[src/rtl/lsu_ctrl.sv]
// lsu_ctrl: load/store unit between the CPU datapath and a byte-enabled, word-wide data RAM.
// Optional feature: define MISALIGN_SPLIT_EN to split word-crossing accesses; otherwise they return resp_err.
module lsu_ctrl (
    input  logic        clk,
    input  logic        rstn,
    input  logic        req_valid,
    output logic        req_ready,
    input  logic        req_we,
    input  logic [2:0]  req_memop,
    input  logic [31:0] req_addr,
    input  logic [31:0] req_wdata,
    output logic        resp_valid,
    output logic [31:0] resp_rdata,
    output logic        resp_err,
    output logic [31:0] mem_addr,
    output logic        mem_we,
    output logic [3:0]  mem_wmask,
    output logic [31:0] mem_wdata,
    input  logic [31:0] mem_rdata
);
    typedef enum logic [2:0] {S_IDLE, S_ACC0, S_ACC1, S_CAP, S_RESP} state_t;

    state_t      r_state, w_next_state;
    logic        r_we, r_split;
    logic [2:0]  r_memop;
    logic [1:0]  r_k;
    logic [3:0]  r_hi_mask;
    logic [31:0] r_word0;
    logic [31:0] r_mem_addr, r_mem_wdata, r_resp_rdata;
    logic        r_mem_we, r_resp_err;
    logic [3:0]  r_mem_wmask;

    logic        w_hs, w_legal, w_split, w_err;
    logic [2:0]  w_nbytes;
    logic [3:0]  w_base_mask;
    logic [7:0]  w_lane8;
    logic [31:0] w_wdata_rot;
    logic [63:0] w_dword;
    logic [31:0] w_shifted, w_load_data;

    // Request decode, evaluated on the live request inputs during IDLE.
    always_comb begin
        // NOTE: every combinational output is given a default first, so no path can infer a latch.
        w_nbytes    = 3'd4;
        w_base_mask = 4'b1111;
        w_wdata_rot = req_wdata;
        if (req_we)
            w_legal = (req_memop == 3'b000) || (req_memop == 3'b001) || (req_memop == 3'b010);
        else
            w_legal = !((req_memop == 3'b011) || (req_memop[2:1] == 2'b11));
        case (req_memop[1:0])
            2'b00:   begin w_nbytes = 3'd1; w_base_mask = 4'b0001; end
            2'b01:   begin w_nbytes = 3'd2; w_base_mask = 4'b0011; end
            default: ;
        endcase
        w_split = ({1'b0, req_addr[1:0]} + w_nbytes) > 3'd4;
`ifdef MISALIGN_SPLIT_EN
        w_err = !w_legal;
`else
        w_err = !w_legal || w_split;
`endif
        // Low nibble: lanes in the first word; high nibble: lanes spilling into the next word.
        w_lane8 = {4'b0000, w_base_mask} << req_addr[1:0];
        case (req_addr[1:0])
            2'd1:    w_wdata_rot = {req_wdata[23:0], req_wdata[31:24]};
            2'd2:    w_wdata_rot = {req_wdata[15:0], req_wdata[31:16]};
            2'd3:    w_wdata_rot = {req_wdata[7:0],  req_wdata[31:8]};
            default: ;
        endcase
    end

    // Load extraction from one or two captured words.
    always_comb begin
        w_dword   = r_split ? {mem_rdata, r_word0} : {32'b0, mem_rdata};
        w_shifted = 32'(w_dword >> {r_k, 3'b000});
        case (r_memop)
            3'b000:  w_load_data = {{24{w_shifted[7]}},  w_shifted[7:0]};
            3'b001:  w_load_data = {{16{w_shifted[15]}}, w_shifted[15:0]};
            3'b100:  w_load_data = {24'b0, w_shifted[7:0]};
            3'b101:  w_load_data = {16'b0, w_shifted[15:0]};
            default: w_load_data = w_shifted;
        endcase
    end

    always_ff @(posedge clk or negedge rstn) begin
        // NOTE: sequential state uses non-blocking assignments so every register updates together at the edge.
        if (!rstn) r_state <= S_IDLE;
        else       r_state <= w_next_state;
    end

    always_comb begin
        w_next_state = r_state;
        req_ready    = (r_state == S_IDLE);
        resp_valid   = (r_state == S_RESP);
        w_hs         = req_valid && req_ready;
        case (r_state)
            S_IDLE:  if (w_hs) w_next_state = w_err ? S_RESP : S_ACC0;
            S_ACC0:  w_next_state = r_split ? S_ACC1 : S_CAP;
            S_ACC1:  w_next_state = S_CAP;
            S_CAP:   w_next_state = S_RESP;
            S_RESP:  w_next_state = S_IDLE;
            default: w_next_state = S_IDLE;
        endcase
    end

    // RAM-side outputs are registered one state ahead so they are stable for the whole access cycle.
    always_ff @(posedge clk or negedge rstn) begin
        if (!rstn) begin
            r_we         <= 1'b0;
            r_split      <= 1'b0;
            r_memop      <= 3'b000;
            r_k          <= 2'b00;
            r_hi_mask    <= 4'b0000;
            r_word0      <= 32'b0;
            r_mem_addr   <= 32'b0;
            r_mem_wdata  <= 32'b0;
            r_mem_we     <= 1'b0;
            r_mem_wmask  <= 4'b0000;
            r_resp_rdata <= 32'b0;
            r_resp_err   <= 1'b0;
        end else begin
            case (r_state)
                S_IDLE: if (w_hs) begin
                    r_we      <= req_we;
                    r_memop   <= req_memop;
                    r_k       <= req_addr[1:0];
                    r_split   <= w_split;
                    r_hi_mask <= w_lane8[7:4];
                    if (w_err) begin
                        r_resp_err   <= 1'b1;
                        r_resp_rdata <= 32'b0;
                    end else begin
                        r_mem_addr  <= {req_addr[31:2], 2'b00};
                        r_mem_wdata <= w_wdata_rot;
                        r_mem_we    <= req_we;
                        r_mem_wmask <= req_we ? w_lane8[3:0] : 4'b0000;
                    end
                end
                S_ACC0: if (r_split) begin
                    r_mem_addr  <= r_mem_addr + 32'd4;
                    r_mem_wmask <= r_we ? r_hi_mask : 4'b0000;
                end else begin
                    r_mem_we    <= 1'b0;
                    r_mem_wmask <= 4'b0000;
                end
                S_ACC1: begin
                    r_word0     <= mem_rdata;
                    r_mem_we    <= 1'b0;
                    r_mem_wmask <= 4'b0000;
                end
                S_CAP: begin
                    r_resp_rdata <= r_we ? 32'b0 : w_load_data;
                    r_resp_err   <= 1'b0;
                end
                default: ;
            endcase
        end
    end

    assign mem_addr   = r_mem_addr;
    assign mem_we     = r_mem_we;
    assign mem_wmask  = r_mem_wmask;
    assign mem_wdata  = r_mem_wdata;
    assign resp_rdata = r_resp_rdata;
    assign resp_err   = r_resp_err;
endmodule

[config.mk]
export PLATFORM = asap7
export DESIGN_NAME = lsu_ctrl
export DESIGN_NICKNAME = d
export VERILOG_FILES = /design/src/rtl/lsu_ctrl.sv
export SDC_FILE = /design/constraint.sdc
export NUM_CORES = 1
export LEC_CHECK = 0
export ABC_AREA = 0
export ABC_CLOCK_PERIOD_IN_PS = 220
export BUFFER_PORTS_ARGS = -buffer_cell BUFx4_ASAP7_75t_R
export CAP_MARGIN = 20
export CORE_ASPECT_RATIO = 2
export CORE_MARGIN = 2.5
export CORE_UTILIZATION = 53
export CORNER = BC
export CTS_BUF_LIST = BUFx2_ASAP7_75t_R
export CTS_CLUSTER_SIZE = 30
export DETAILED_ROUTE_END_ITERATION = 6
export PLACE_DENSITY = 0.85
export SETUP_SLACK_MARGIN = 40.0
export SYNTH_ARGS = -nofsm -noshare
export SYNTH_HDL_FRONTEND = slang
export SYNTH_SLANG_ARGS = --single-unit
[constraint.sdc]
# times in ps, capacitances in fF
create_clock -name clk -period 220 [get_ports clk]
set_input_delay 33 -clock clk [delete_from_list [all_inputs] [get_ports clk]]
set_output_delay 33 -clock clk [all_outputs]
set_load 10 [all_outputs]
==> reports/qor.csv, run 1 <==
stage,metric,value,unit
clocking,CTS Sinks,144,
power_and_ir_drop,switching pwr,4.43,mW
routing,Initial DRC Count,495,
sta,Worst Clk Skew,6.35,ps
clocking,clock latency at the later pin of the worst-skew pair,64,ps
sta,worst slew pin tran,195,ps
status,outcome,"finished, violations left",
floorplan,I/O pins,207,
routing,DR WL/cell,2.61,um
critical_path,CP Cell Sequence,OR5x1 > OR4x2 > OR4x1 > AO21x1 > AO21x1 > AOI22x1,
floorplan,Die X,16.5,um
yosys,sequential fraction of the synthesis area,0.390,
power_and_ir_drop,PwrDens,45900,mW/mm2
routing,WL final,5010,um
global_routing,first-pass GRT wire length,6820,um
routing,# DRC,0,
placement,dpl hpwl,3130,um
final_layout,Layout area overhead,52.2,%
floorplan,Die Span Y,28.0,um
routing,total number of vias,14100,
power_and_ir_drop,switching share of total power,0.454,
yosys,Syn. warnings,1,
critical_path,crit path max fanout,5,
worst_hold_path,worst hold-check path type,input pin to flip-flop,
yosys,fraction of registers with async set or reset after synthesis,1.00,
floorplan,core area,258,um2
critical_path,type of origin of the critical path,flip-flop,
power_and_ir_drop,Comb power frac,0.743,
yosys,Post-Synthesis Cells,1106,
sta,Final setup viols,31,
critical_path,Crit path buffers/inverters,0,
final_layout,Antenna Cells,0,
run,max-cap violations,0,
floorplan,Placement Rows,84,
clocking,CTS tree,built,
placement,Inst Count DP,1619,
final_layout,Final Instance Count excl. Fillers,1919,
sta,final setup margin,-9.37,ps
critical_path,CP Class,flip-flop to flip-flop,
power_and_ir_drop,Int Pwr,5.33,mW
yosys,"Cell Area, Synth",140,um2
routing,Antenna Nets Post-Route,0,
critical_path,CP Data Arrival Time,277,ps
sta,"Hold Violations, Final",0,
sta,Slew HR,0.392,
final_layout,"commonest cells after routing, fill and taps aside","BUFx3, BUFx6f, DFFASRHQNx1, TIEHIx1, AO21x1",
clocking,H-tree depth,4,
yosys,"Top FF cell, synth",DFFASRHQNx1,
sta,RSZ-0062 raised after global routing,yes,
sta,Final Max Tran Viols,0,
routing,drt first pass iters,4,
critical_path,CP peak stage delay,46,ps
clocking,Inserted Clock Buffers,17,
clocking,Root Buffer,BUFx2,
sta,maximum clock frequency,4.36,GHz
sta,TNS Setup,-104,ps
placement,Final GP Congestion,0.595,
placement,I/O Buffers,204,
sta,Tcrit/Tclk final,1.04,
yosys,Seq cells post-synth,144,
placement,Post-DP Area,175,um2
power_and_ir_drop,VDD IR max,0.00973,V
floorplan,Initial Util,0.541,
power_and_ir_drop,Seq pwr share,0.204,
power_and_ir_drop,clock power share,0.053,
clocking,CTS max path bufs,2,
global_routing,GRT Residual Overflow,0,
sta,WHS,7.99,ps
critical_path,Worst setup EP type,flip-flop,
critical_path,WP data required,267,ps
status,failing checks,negative setup slack,
critical_path,cell family with most CP delay,simple AND/OR/NAND/NOR gates,
yosys,Netlist cell types,35,
final_layout,post-route cell area,213,um2
final_layout,filler instances,937,
final_layout,fraction of layout cells with a size suffix above 1,0.500,
final_layout,"most common cell after layout, fill and taps aside",BUFx3,
power_and_ir_drop,static leakage,130,nW
critical_path,cell mode on critical path,AO21x1,
final_layout,Nets,1843,
global_routing,number of global-route vias before repair,12500,
global_routing,GRT Total Usage,0.117,
routing,via-per-instance ratio,7.35,
critical_path,Slowest cell on crit path,DFFASRHQNx1,
yosys,syn avg cell area,0.126,um2
sta,min Tclk post-route,229,ps
floorplan,DIE AREA,461,um2
global_routing,largest net degree at the start of global routing,97,
placement,Place WS,-8.99,ps
clocking,clock slew at reported path FFs,27,ps
==> layout make-up <==
class | instances | area (um2) | share of cell area
clock buffers | 18 | 1.31 | 0.00617
clock inverters | 12 | 1.09 | 0.00514
inverters | 176 | 8.63 | 0.0406
multi-input cells | 698 | 74.3 | 0.349
flip-flops and latches | 144 | 54.6 | 0.257
well taps | 168 | 4.90 | 0.0230
tie cells | 146 | 6.39 | 0.0300
repair buffers | 556 | 61.5 | 0.289
repair inverters | 1 | 0.0583 | 0.000274
==> per-layer routing <==
metal,up-vias,wire length [um],GRT usage
M7,-,0,0
M6,0,1,0
M5,2,245,0.0411
M4,194,767,0.0559
M3,1420,2660,0.261
M2,7557,1340,0.210
M1,4937,-,-
==> flip-flops by register name (all words and copies together) (netlist names) <==
signal and count:
mem_addr 30, mem_wdata 32, mem_we 1, mem_wmask 4
r_hi_mask 2, r_k 2, r_memop 3, r_split 1
r_state 3, r_we 1, r_word0 32, resp_err 1
resp_rdata 32
==> cell usage after synthesis, types with 7 or more instances <==
| master | n | share of area |
|---|---|---|
| NOR2x1 | 42 | 0.026 |
| NAND2x1 | 61 | 0.038 |
| OA211x2 | 88 | 0.073 |
| OR4x1 | 10 | 0.0073 |
| OR3x1 | 57 | 0.036 |
| AOI211x1 | 7 | 0.0088 |
| AO22x1 | 19 | 0.018 |
| OA21x2 | 34 | 0.025 |
| AND3x1 | 25 | 0.016 |
| AOI21x1 | 15 | 0.013 |
| OR2x2 | 11 | 0.0069 |
| AOI22x1 | 10 | 0.010 |
| AO32x1 | 11 | 0.0092 |
| AND2x2 | 63 | 0.039 |
| INVx1 | 176 | 0.055 |
| AO221x1 | 24 | 0.025 |
| OAI21x1 | 44 | 0.037 |
| AO21x1 | 143 | 0.089 |
| OAI22x1 | 8 | 0.0083 |
| DFFASRHQNx1 | 144 | 0.39 |
| BUFx2 | 82 | 0.043 |
==> through the flow <==
| stage | utilization | total power, mW |
|---|---|---|
| 4_1_cts | 0.781 | 8.90 |
| 6_report | 0.824 | 9.76 |
| 5_1_grt | 0.824 | 9.97 |
| 2_1_floorplan | - | 6.14 |
| 3_5_place_dp | 0.677 | 7.36 |
| 3_3_place_gp | 0.677 | 7.31 |
==> what timing repair did <==
item | 4_1_cts | 5_1_grt
cloned | 12 | 6
setup endpoints to repair | 211 | 224
hold buffers | 101 | 2
pin swaps | 56 | 50
setup buffers | 96 | 53
hold endpoints to repair | 94 | 13
resized for setup | 279 | 143
==> worst paths after layout <==
path                                           startpoint                         to  slack [ps]  cells past startpoint
min in group asynchronous                            rstn   mem_wdata[0]$_DFFE_PN0P_          15                      4
worst min-delay path                         req_memop[1]   mem_wmask[3]$_DFFE_PN0P_           8                      3
max in group asynchronous                            rstn    r_word0[18]$_DFFE_PN0P_         163                      4
worst min register to register  resp_rdata[3]$_DFFE_PN0P_  resp_rdata[3]$_DFFE_PN0P_          49                      2
worst max register to register    mem_addr[6]$_DFFE_PN0P_   mem_addr[31]$_DFFE_PN0P_          -9                      6
worst max-delay path              mem_addr[6]$_DFFE_PN0P_   mem_addr[31]$_DFFE_PN0P_          -9                      6
==> kinds of logic (layout without fill, tap and decap cells) <==
kind of cell | after synthesis | count (layout) | synth area share
compound gates | 406 | 407 | 0.320
buf+inv | 266 | 763 | 0.104
flops | 144 | 144 | 0.390
other cells | 2 | 146 | 0.000626
simple gates | 288 | 291 | 0.185
==> power by group through the flow <==
stage / Sequential [mW] / Combinational (mW) / Clock (mW)
global placement: 2.00 / 5.31 / 0
floorplan: 2.01 / 4.13 / 0
global route: 2.01 / 7.42 / 0.545
finish: 1.99 / 7.26 / 0.514
CTS: 1.95 / 6.44 / 0.511
detailed placement: 2.01 / 5.35 / 0
==> worst reg2reg max path, stage by stage, from the launching register on <==
cell and delay, ps:
DFFASRHQNx1 46, OR5x1 41, OR4x2 41, OR4x1 32
AO21x1 22, AO21x1 20, AOI22x1 13
Power figures use the tool's default switching activity.
==> run 2, diff against run 1 <==
- ABC_CLOCK_PERIOD_IN_PS: 220 -> 260
- CORE_MARGIN: 2.5 -> 0.75
- CORE_UTILIZATION: 53 -> 58
- PLACE_DENSITY: 0.85 -> 0.88
- clock period: 220 -> 260 ps (I/O delays scaled with it)
==> run 2 against run 1 <==
Against the previous run:
- the run now ends clean
- clock skew fell by 0.073 ps
- clock power fell by 17%
- sequential share of layout area increased by 4.5 points
- final area shrank 15%
- non-clock buffer count decreased by 218
- die area shrank 37%
- sequential cell count is the same
- critical path type unchanged
- largest power group unchanged
- highest routed layer is now M5
==> reports/qor.csv, run 2 (synthesis gave the netlist of run 1 again) <==
stage,metric,value,unit
clocking,CTS tree,built,
global_routing,GRT Residual Overflow,0,
critical_path,CP Class,flip-flop to flip-flop,
critical_path,Worst setup EP type,flip-flop,
critical_path,RR Endpoint,mem_addr[28]$_DFFE_PN0P_,
power_and_ir_drop,PwrDens,37100,mW/mm2
floorplan,core area,240,um2
placement,I/O Buffers,204,
critical_path,crit path max fanout,5,
sta,worst slew pin tran,205,ps
power_and_ir_drop,static leakage,96.3,nW
worst_hold_path,Worst Hold End,mem_wmask[1]$_DFFE_PN0P_,
routing,Initial DRC Count,269,
routing,Antenna Nets Post-Route,0,
final_layout,Antenna Cells,0,
sta,Slew HR,0.359,
clocking,CTS Sinks,144,
clocking,Root Buffer,BUFx2,
critical_path,worst reg2reg setup slack,26,ps
sta,maximum clock frequency,4.27,GHz
final_layout,fraction of layout cells with a size suffix above 1,0.383,
clocking,CTS max path bufs,2,
routing,DR WL/cell,2.11,um
clocking,Inserted Clock Buffers,17,
final_layout,Nets,1622,
global_routing,number of global-route vias before repair,10900,
routing,total number of vias,12200,
routing,drt first pass iters,4,
sta,Worst Clk Skew,6.28,ps
routing,via-per-instance ratio,7.19,
floorplan,Die Span Y,23.5,um
status,outcome,completed,
critical_path,type of origin of the critical path,flip-flop,
placement,Place WS,22.6,ps
floorplan,Placement Rows,81,
critical_path,reg2reg path depth,6,
routing,# DRC,0,
worst_hold_path,worst hold-check path type,input pin to flip-flop,
global_routing,GRT Total Usage,0.141,
floorplan,DIE AREA,293,um2
final_layout,"commonest cells after routing, fill and taps aside","BUFx4, INVx1, DFFASRHQNx1, TIEHIx1, AO21x1",
floorplan,I/O pins,207,
sta,Final Max Tran Viols,0,
sta,RSZ-0062 raised after global routing,yes,
clocking,clock slew at reported path FFs,31,ps
clocking,H-tree depth,4,
floorplan,Initial Util,0.583,
sta,final setup margin,25.6,ps
floorplan,Die X,12.5,um
run,max-cap violations,0,
final_layout,Layout area overhead,29.6,%
worst_hold_path,Hold Path Stages,3,
sta,min Tclk post-route,234,ps
worst_hold_path,Hold Startpoint,req_addr[1],
critical_path,WP data required,308,ps
placement,Final GP Congestion,0.582,
critical_path,FF-to-FF Start,mem_addr[6]$_DFFE_PN0P_,
global_routing,first-pass GRT wire length,5320,um
critical_path,CP Data Arrival Time,283,ps
sta,Final setup viols,0,
sta,TNS Setup,0,ps
global_routing,largest net degree at the start of global routing,101,
final_layout,"most common cell after layout, fill and taps aside",BUFx4,
sta,Tcrit/Tclk final,0.901,
power_and_ir_drop,VDD IR max,0.0254,V
clocking,clock latency at the later pin of the worst-skew pair,63,ps
routing,WL final,3570,um
placement,dpl hpwl,2580,um
sta,"Hold Violations, Final",0,
==> run 2: critical path, stage by stage, from the launching register on <==
cell         delay [ps]
DFFASRHQNx1          47
OR5x1                46
OR4x1                40
OR3x2                33
OR3x1                25
OA21x2               18
OAI21x1               8
==> run 2: worst max path at each step <==
| stage | depth (start not counted) | start | endpoint |
|---|---|---|---|
| CTS | 6 | mem_addr[5]$_DFFE_PN0P_ | mem_addr[28]$_DFFE_PN0P_ |
| global route | 4 | r_state[1]$_DFFE_PN0P_ | req_ready |
| finish | 6 | mem_addr[6]$_DFFE_PN0P_ | mem_addr[28]$_DFFE_PN0P_ |
| detailed placement | 6 | mem_addr[7]$_DFFE_PN0P_ | mem_addr[28]$_DFFE_PN0P_ |
| global placement | 7 | req_memop[1] | mem_wdata[29]$_DFFE_PN0P_ |
| floorplan | 7 | mem_addr[7]$_DFFE_PN0P_ | mem_addr[28]$_DFFE_PN0P_ |
==> run 2: what timing repair did <==
item | in CTS | in global routing
resized for setup | 15 | 47
cloned | 3 | 7
setup endpoints to repair | 90 | 92
setup buffers | 16 | 20
hold endpoints to repair | 43 | 15
pin swaps | 12 | 21
hold buffers | 36 | 15
==> run 2: through the flow <==
stage	cells	hold slack (ps)	power (mW)	area (um2)	utilization
after detailed placement	1565	38.0	5.94	169	0.705
after global placement	1565	38.0	5.91	169	0.705
after global routing	1694	-0.213	6.91	181	0.756
final	1694	5.23	6.73	181	0.756
after CTS	1652	0.636	6.46	176	0.734
after floorplan	1250	22.1	5.05	146	-
==> run 2: metal layers <==
metal	routed length, um	GRT usage	up-vias
M7	0	0	-
M6	0	0	0
M5	143	0.0403	0
M4	411	0.0392	150
M3	2040	0.334	1035
M2	974	0.265	6498
M1	-	-	4495
==> run 2: cell type report <==
type / count / area, um2
inverters: 176 / 7.74
repair buffers: 338 / 34.2
multi-input cells: 696 / 71.3
clock inverters: 14 / 0.977
well taps: 162 / 4.72
tie cells: 146 / 6.39
fillers: 1142 / 58.5
flip-flops and latches: 144 / 54.6
clock buffers: 18 / 1.31
==> run 2: report_power, final <==
part	leakage [nW]	internal, mW	switching (mW)
Combinational	78.7	2.01	2.58
Sequential	16.2	1.38	0.337
Clock	1.42	0.117	0.311
Total	96.3	3.50	3.23
==> run 3, diff against run 2 <==
- ABC_CLOCK_PERIOD_IN_PS: 260 -> 267
- clock period: 260 -> 267 ps (I/O delays scaled with it)
==> run 3 against run 2 <==
Against the previous run:
- final area fell by 1.7%
- register-to-register slack improved by 7 ps
- largest cell class unchanged
- fmax rose by 0.16%
- sequential share of layout area rose by 0.52 points
- total power fell by 6.0%
- critical path type unchanged
- utilization fell by 1.3 points
- sequential cell count did not move
- non-clock buffer count fell by 13
==> reports/qor.csv, run 3 (synthesis gave the netlist of run 1 again) <==
stage,metric,value,unit
routing,via-per-instance ratio,7.13,
power_and_ir_drop,total power,6.33,mW
final_layout,Layout area overhead,27.4,%
critical_path,type of origin of the critical path,flip-flop,
clocking,clock slew at reported path FFs,27,ps
floorplan,I/O pins,207,
routing,DR WL/cell,2.08,um
critical_path,CP peak stage delay,46,ps
global_routing,number of global-route vias before repair,10800,
placement,dpl hpwl,2640,um
placement,Final GP Congestion,0.578,
clocking,Root Buffer,BUFx2,
critical_path,WP data required,314,ps
final_layout,Nets,1608,
routing,# DRC,0,
global_routing,largest net degree at the start of global routing,101,
floorplan,Die Span Y,23.5,um
power_and_ir_drop,VDD IR max,0.0274,V
routing,drt first pass iters,4,
power_and_ir_drop,static leakage,92.1,nW
routing,Antenna Nets Post-Route,0,
final_layout,"most common cell after layout, fill and taps aside",BUFx4,
final_layout,Antenna Cells,0,
power_and_ir_drop,PwrDens,35500,mW/mm2
sta,TNS Setup,0,ps
clocking,CTS max path bufs,2,
critical_path,crit path max fanout,6,
floorplan,Initial Util,0.583,
clocking,CTS tree,built,
final_layout,fraction of layout cells with a size suffix above 1,0.377,
global_routing,first-pass GRT wire length,5350,um
routing,total number of vias,12000,
routing,Initial DRC Count,267,
clocking,H-tree depth,4,
sta,Slew HR,0.294,
status,outcome,completed,
critical_path,Slowest cell on crit path,DFFASRHQNx1,
floorplan,Die X,12.5,um
final_layout,"commonest cells after routing, fill and taps aside","BUFx4, INVx1, DFFASRHQNx1, TIEHIx1, AO21x1",
sta,Final Max Tran Viols,0,
sta,worst slew pin tran,226,ps
critical_path,CP Class,flip-flop to flip-flop,
run,max-cap violations,0,
sta,Worst Clk Skew,5.84,ps
routing,WL final,3500,um
critical_path,CP Data Arrival Time,281,ps
sta,min Tclk post-route,234,ps
clocking,CTS Sinks,144,
placement,I/O Buffers,204,
floorplan,DIE AREA,293,um2
critical_path,Worst setup EP type,flip-flop,
critical_path,CP Cell Sequence,OR5x1 > OR4x2 > OR3x2 > OR3x1 > OA21x2 > OAI21x1,
sta,Final setup viols,0,
worst_hold_path,worst hold-check path type,input pin to flip-flop,
sta,maximum clock frequency,4.27,GHz
floorplan,Placement Rows,81,
clocking,clock latency at the later pin of the worst-skew pair,63,ps
sta,Tcrit/Tclk final,0.876,
clocking,Inserted Clock Buffers,17,
global_routing,GRT Residual Overflow,0,
global_routing,GRT Total Usage,0.143,
sta,"Hold Violations, Final",0,
sta,RSZ-0062 raised after global routing,yes,
floorplan,core area,240,um2
run 3: worst paths after layout:
check	startpoint	to	slack [ps]	depth (start not counted)
setup / recovery	mem_addr[6]$_DFFE_PN0P_	mem_addr[28]$_DFFE_PN0P_	33	6
hold / removal	req_valid	r_memop[1]$_DFFE_PN0P_	7	3
setup reg to reg	mem_addr[6]$_DFFE_PN0P_	mem_addr[28]$_DFFE_PN0P_	33	6
hold reg to reg	mem_wdata[15]$_DFFE_PN0P_	mem_wdata[15]$_DFFE_PN0P_	39	1
max in group asynchronous	rstn	r_word0[18]$_DFFE_PN0P_	156	4
min in group asynchronous	rstn	mem_addr[4]$_DFFE_PN0P_	12	3
run 3: where the power goes:
part / switching (mW) / total (mW) / leakage [nW] / internal [mW]
clock network: 0.285 / 0.406 / 1.30 / 0.121
registers: 0.322 / 1.66 / 16.2 / 1.34
logic: 2.46 / 4.26 / 74.6 / 1.80
total: 3.06 / 6.33 / 92.1 / 3.27
run 3: area by class of cell:
type,instances,area (um2)
Tap cell,162,4.72
Inverter,176,7.73
Tie cell,146,6.39
Timing Repair Buffer,325,31.5
Multi-Input combinational cell,695,71.0
Clock inverter,10,0.598
Fill cell,1157,61.6
Clock buffer,22,1.60
Sequential cell,144,54.6
run 3: per-stage QoR:
| stage | hold slack [ps] | utilization | worst slack (ps) | instances | cell area [um2] |
|---|---|---|---|---|---|
| finish | 7.13 | 0.743 | 33.0 | 1680 | 178 |
| global placement | 38.0 | 0.705 | 31.1 | 1565 | 169 |
| floorplan | 23.1 | - | 36.7 | 1250 | 146 |
| CTS | 0.415 | 0.731 | 35.1 | 1647 | 175 |
| global route | 0.0245 | 0.743 | 31.3 | 1680 | 178 |
| detailed placement | 38.1 | 0.705 | 27.1 | 1565 | 169 |
run 3: worst max-delay path, delay by kind of cell (launching register included):
kind | cells | cell delay, ps
flip-flops | 1 | 46
AND/OR/NAND/NOR | 4 | 144
AO/OA/AOI/OAI | 2 | 27
run 3: routing by layer:
metal  up-vias  wire length [um]  track usage
M7           -                 0            0
M1        4467                 -            -
M6           0                 0            0
M2        6461               973        0.270
M3         928              2020        0.336
M4         121               388       0.0380
M5           2               113       0.0418
run 3: what timing repair did:
item,4_1_cts,5_1_grt
setup buffers,13,8
resized for setup,6,10
setup endpoints to repair,76,51
hold endpoints to repair,64,24
hold buffers,37,24
gates cloned,0,1
pin swaps,6,16
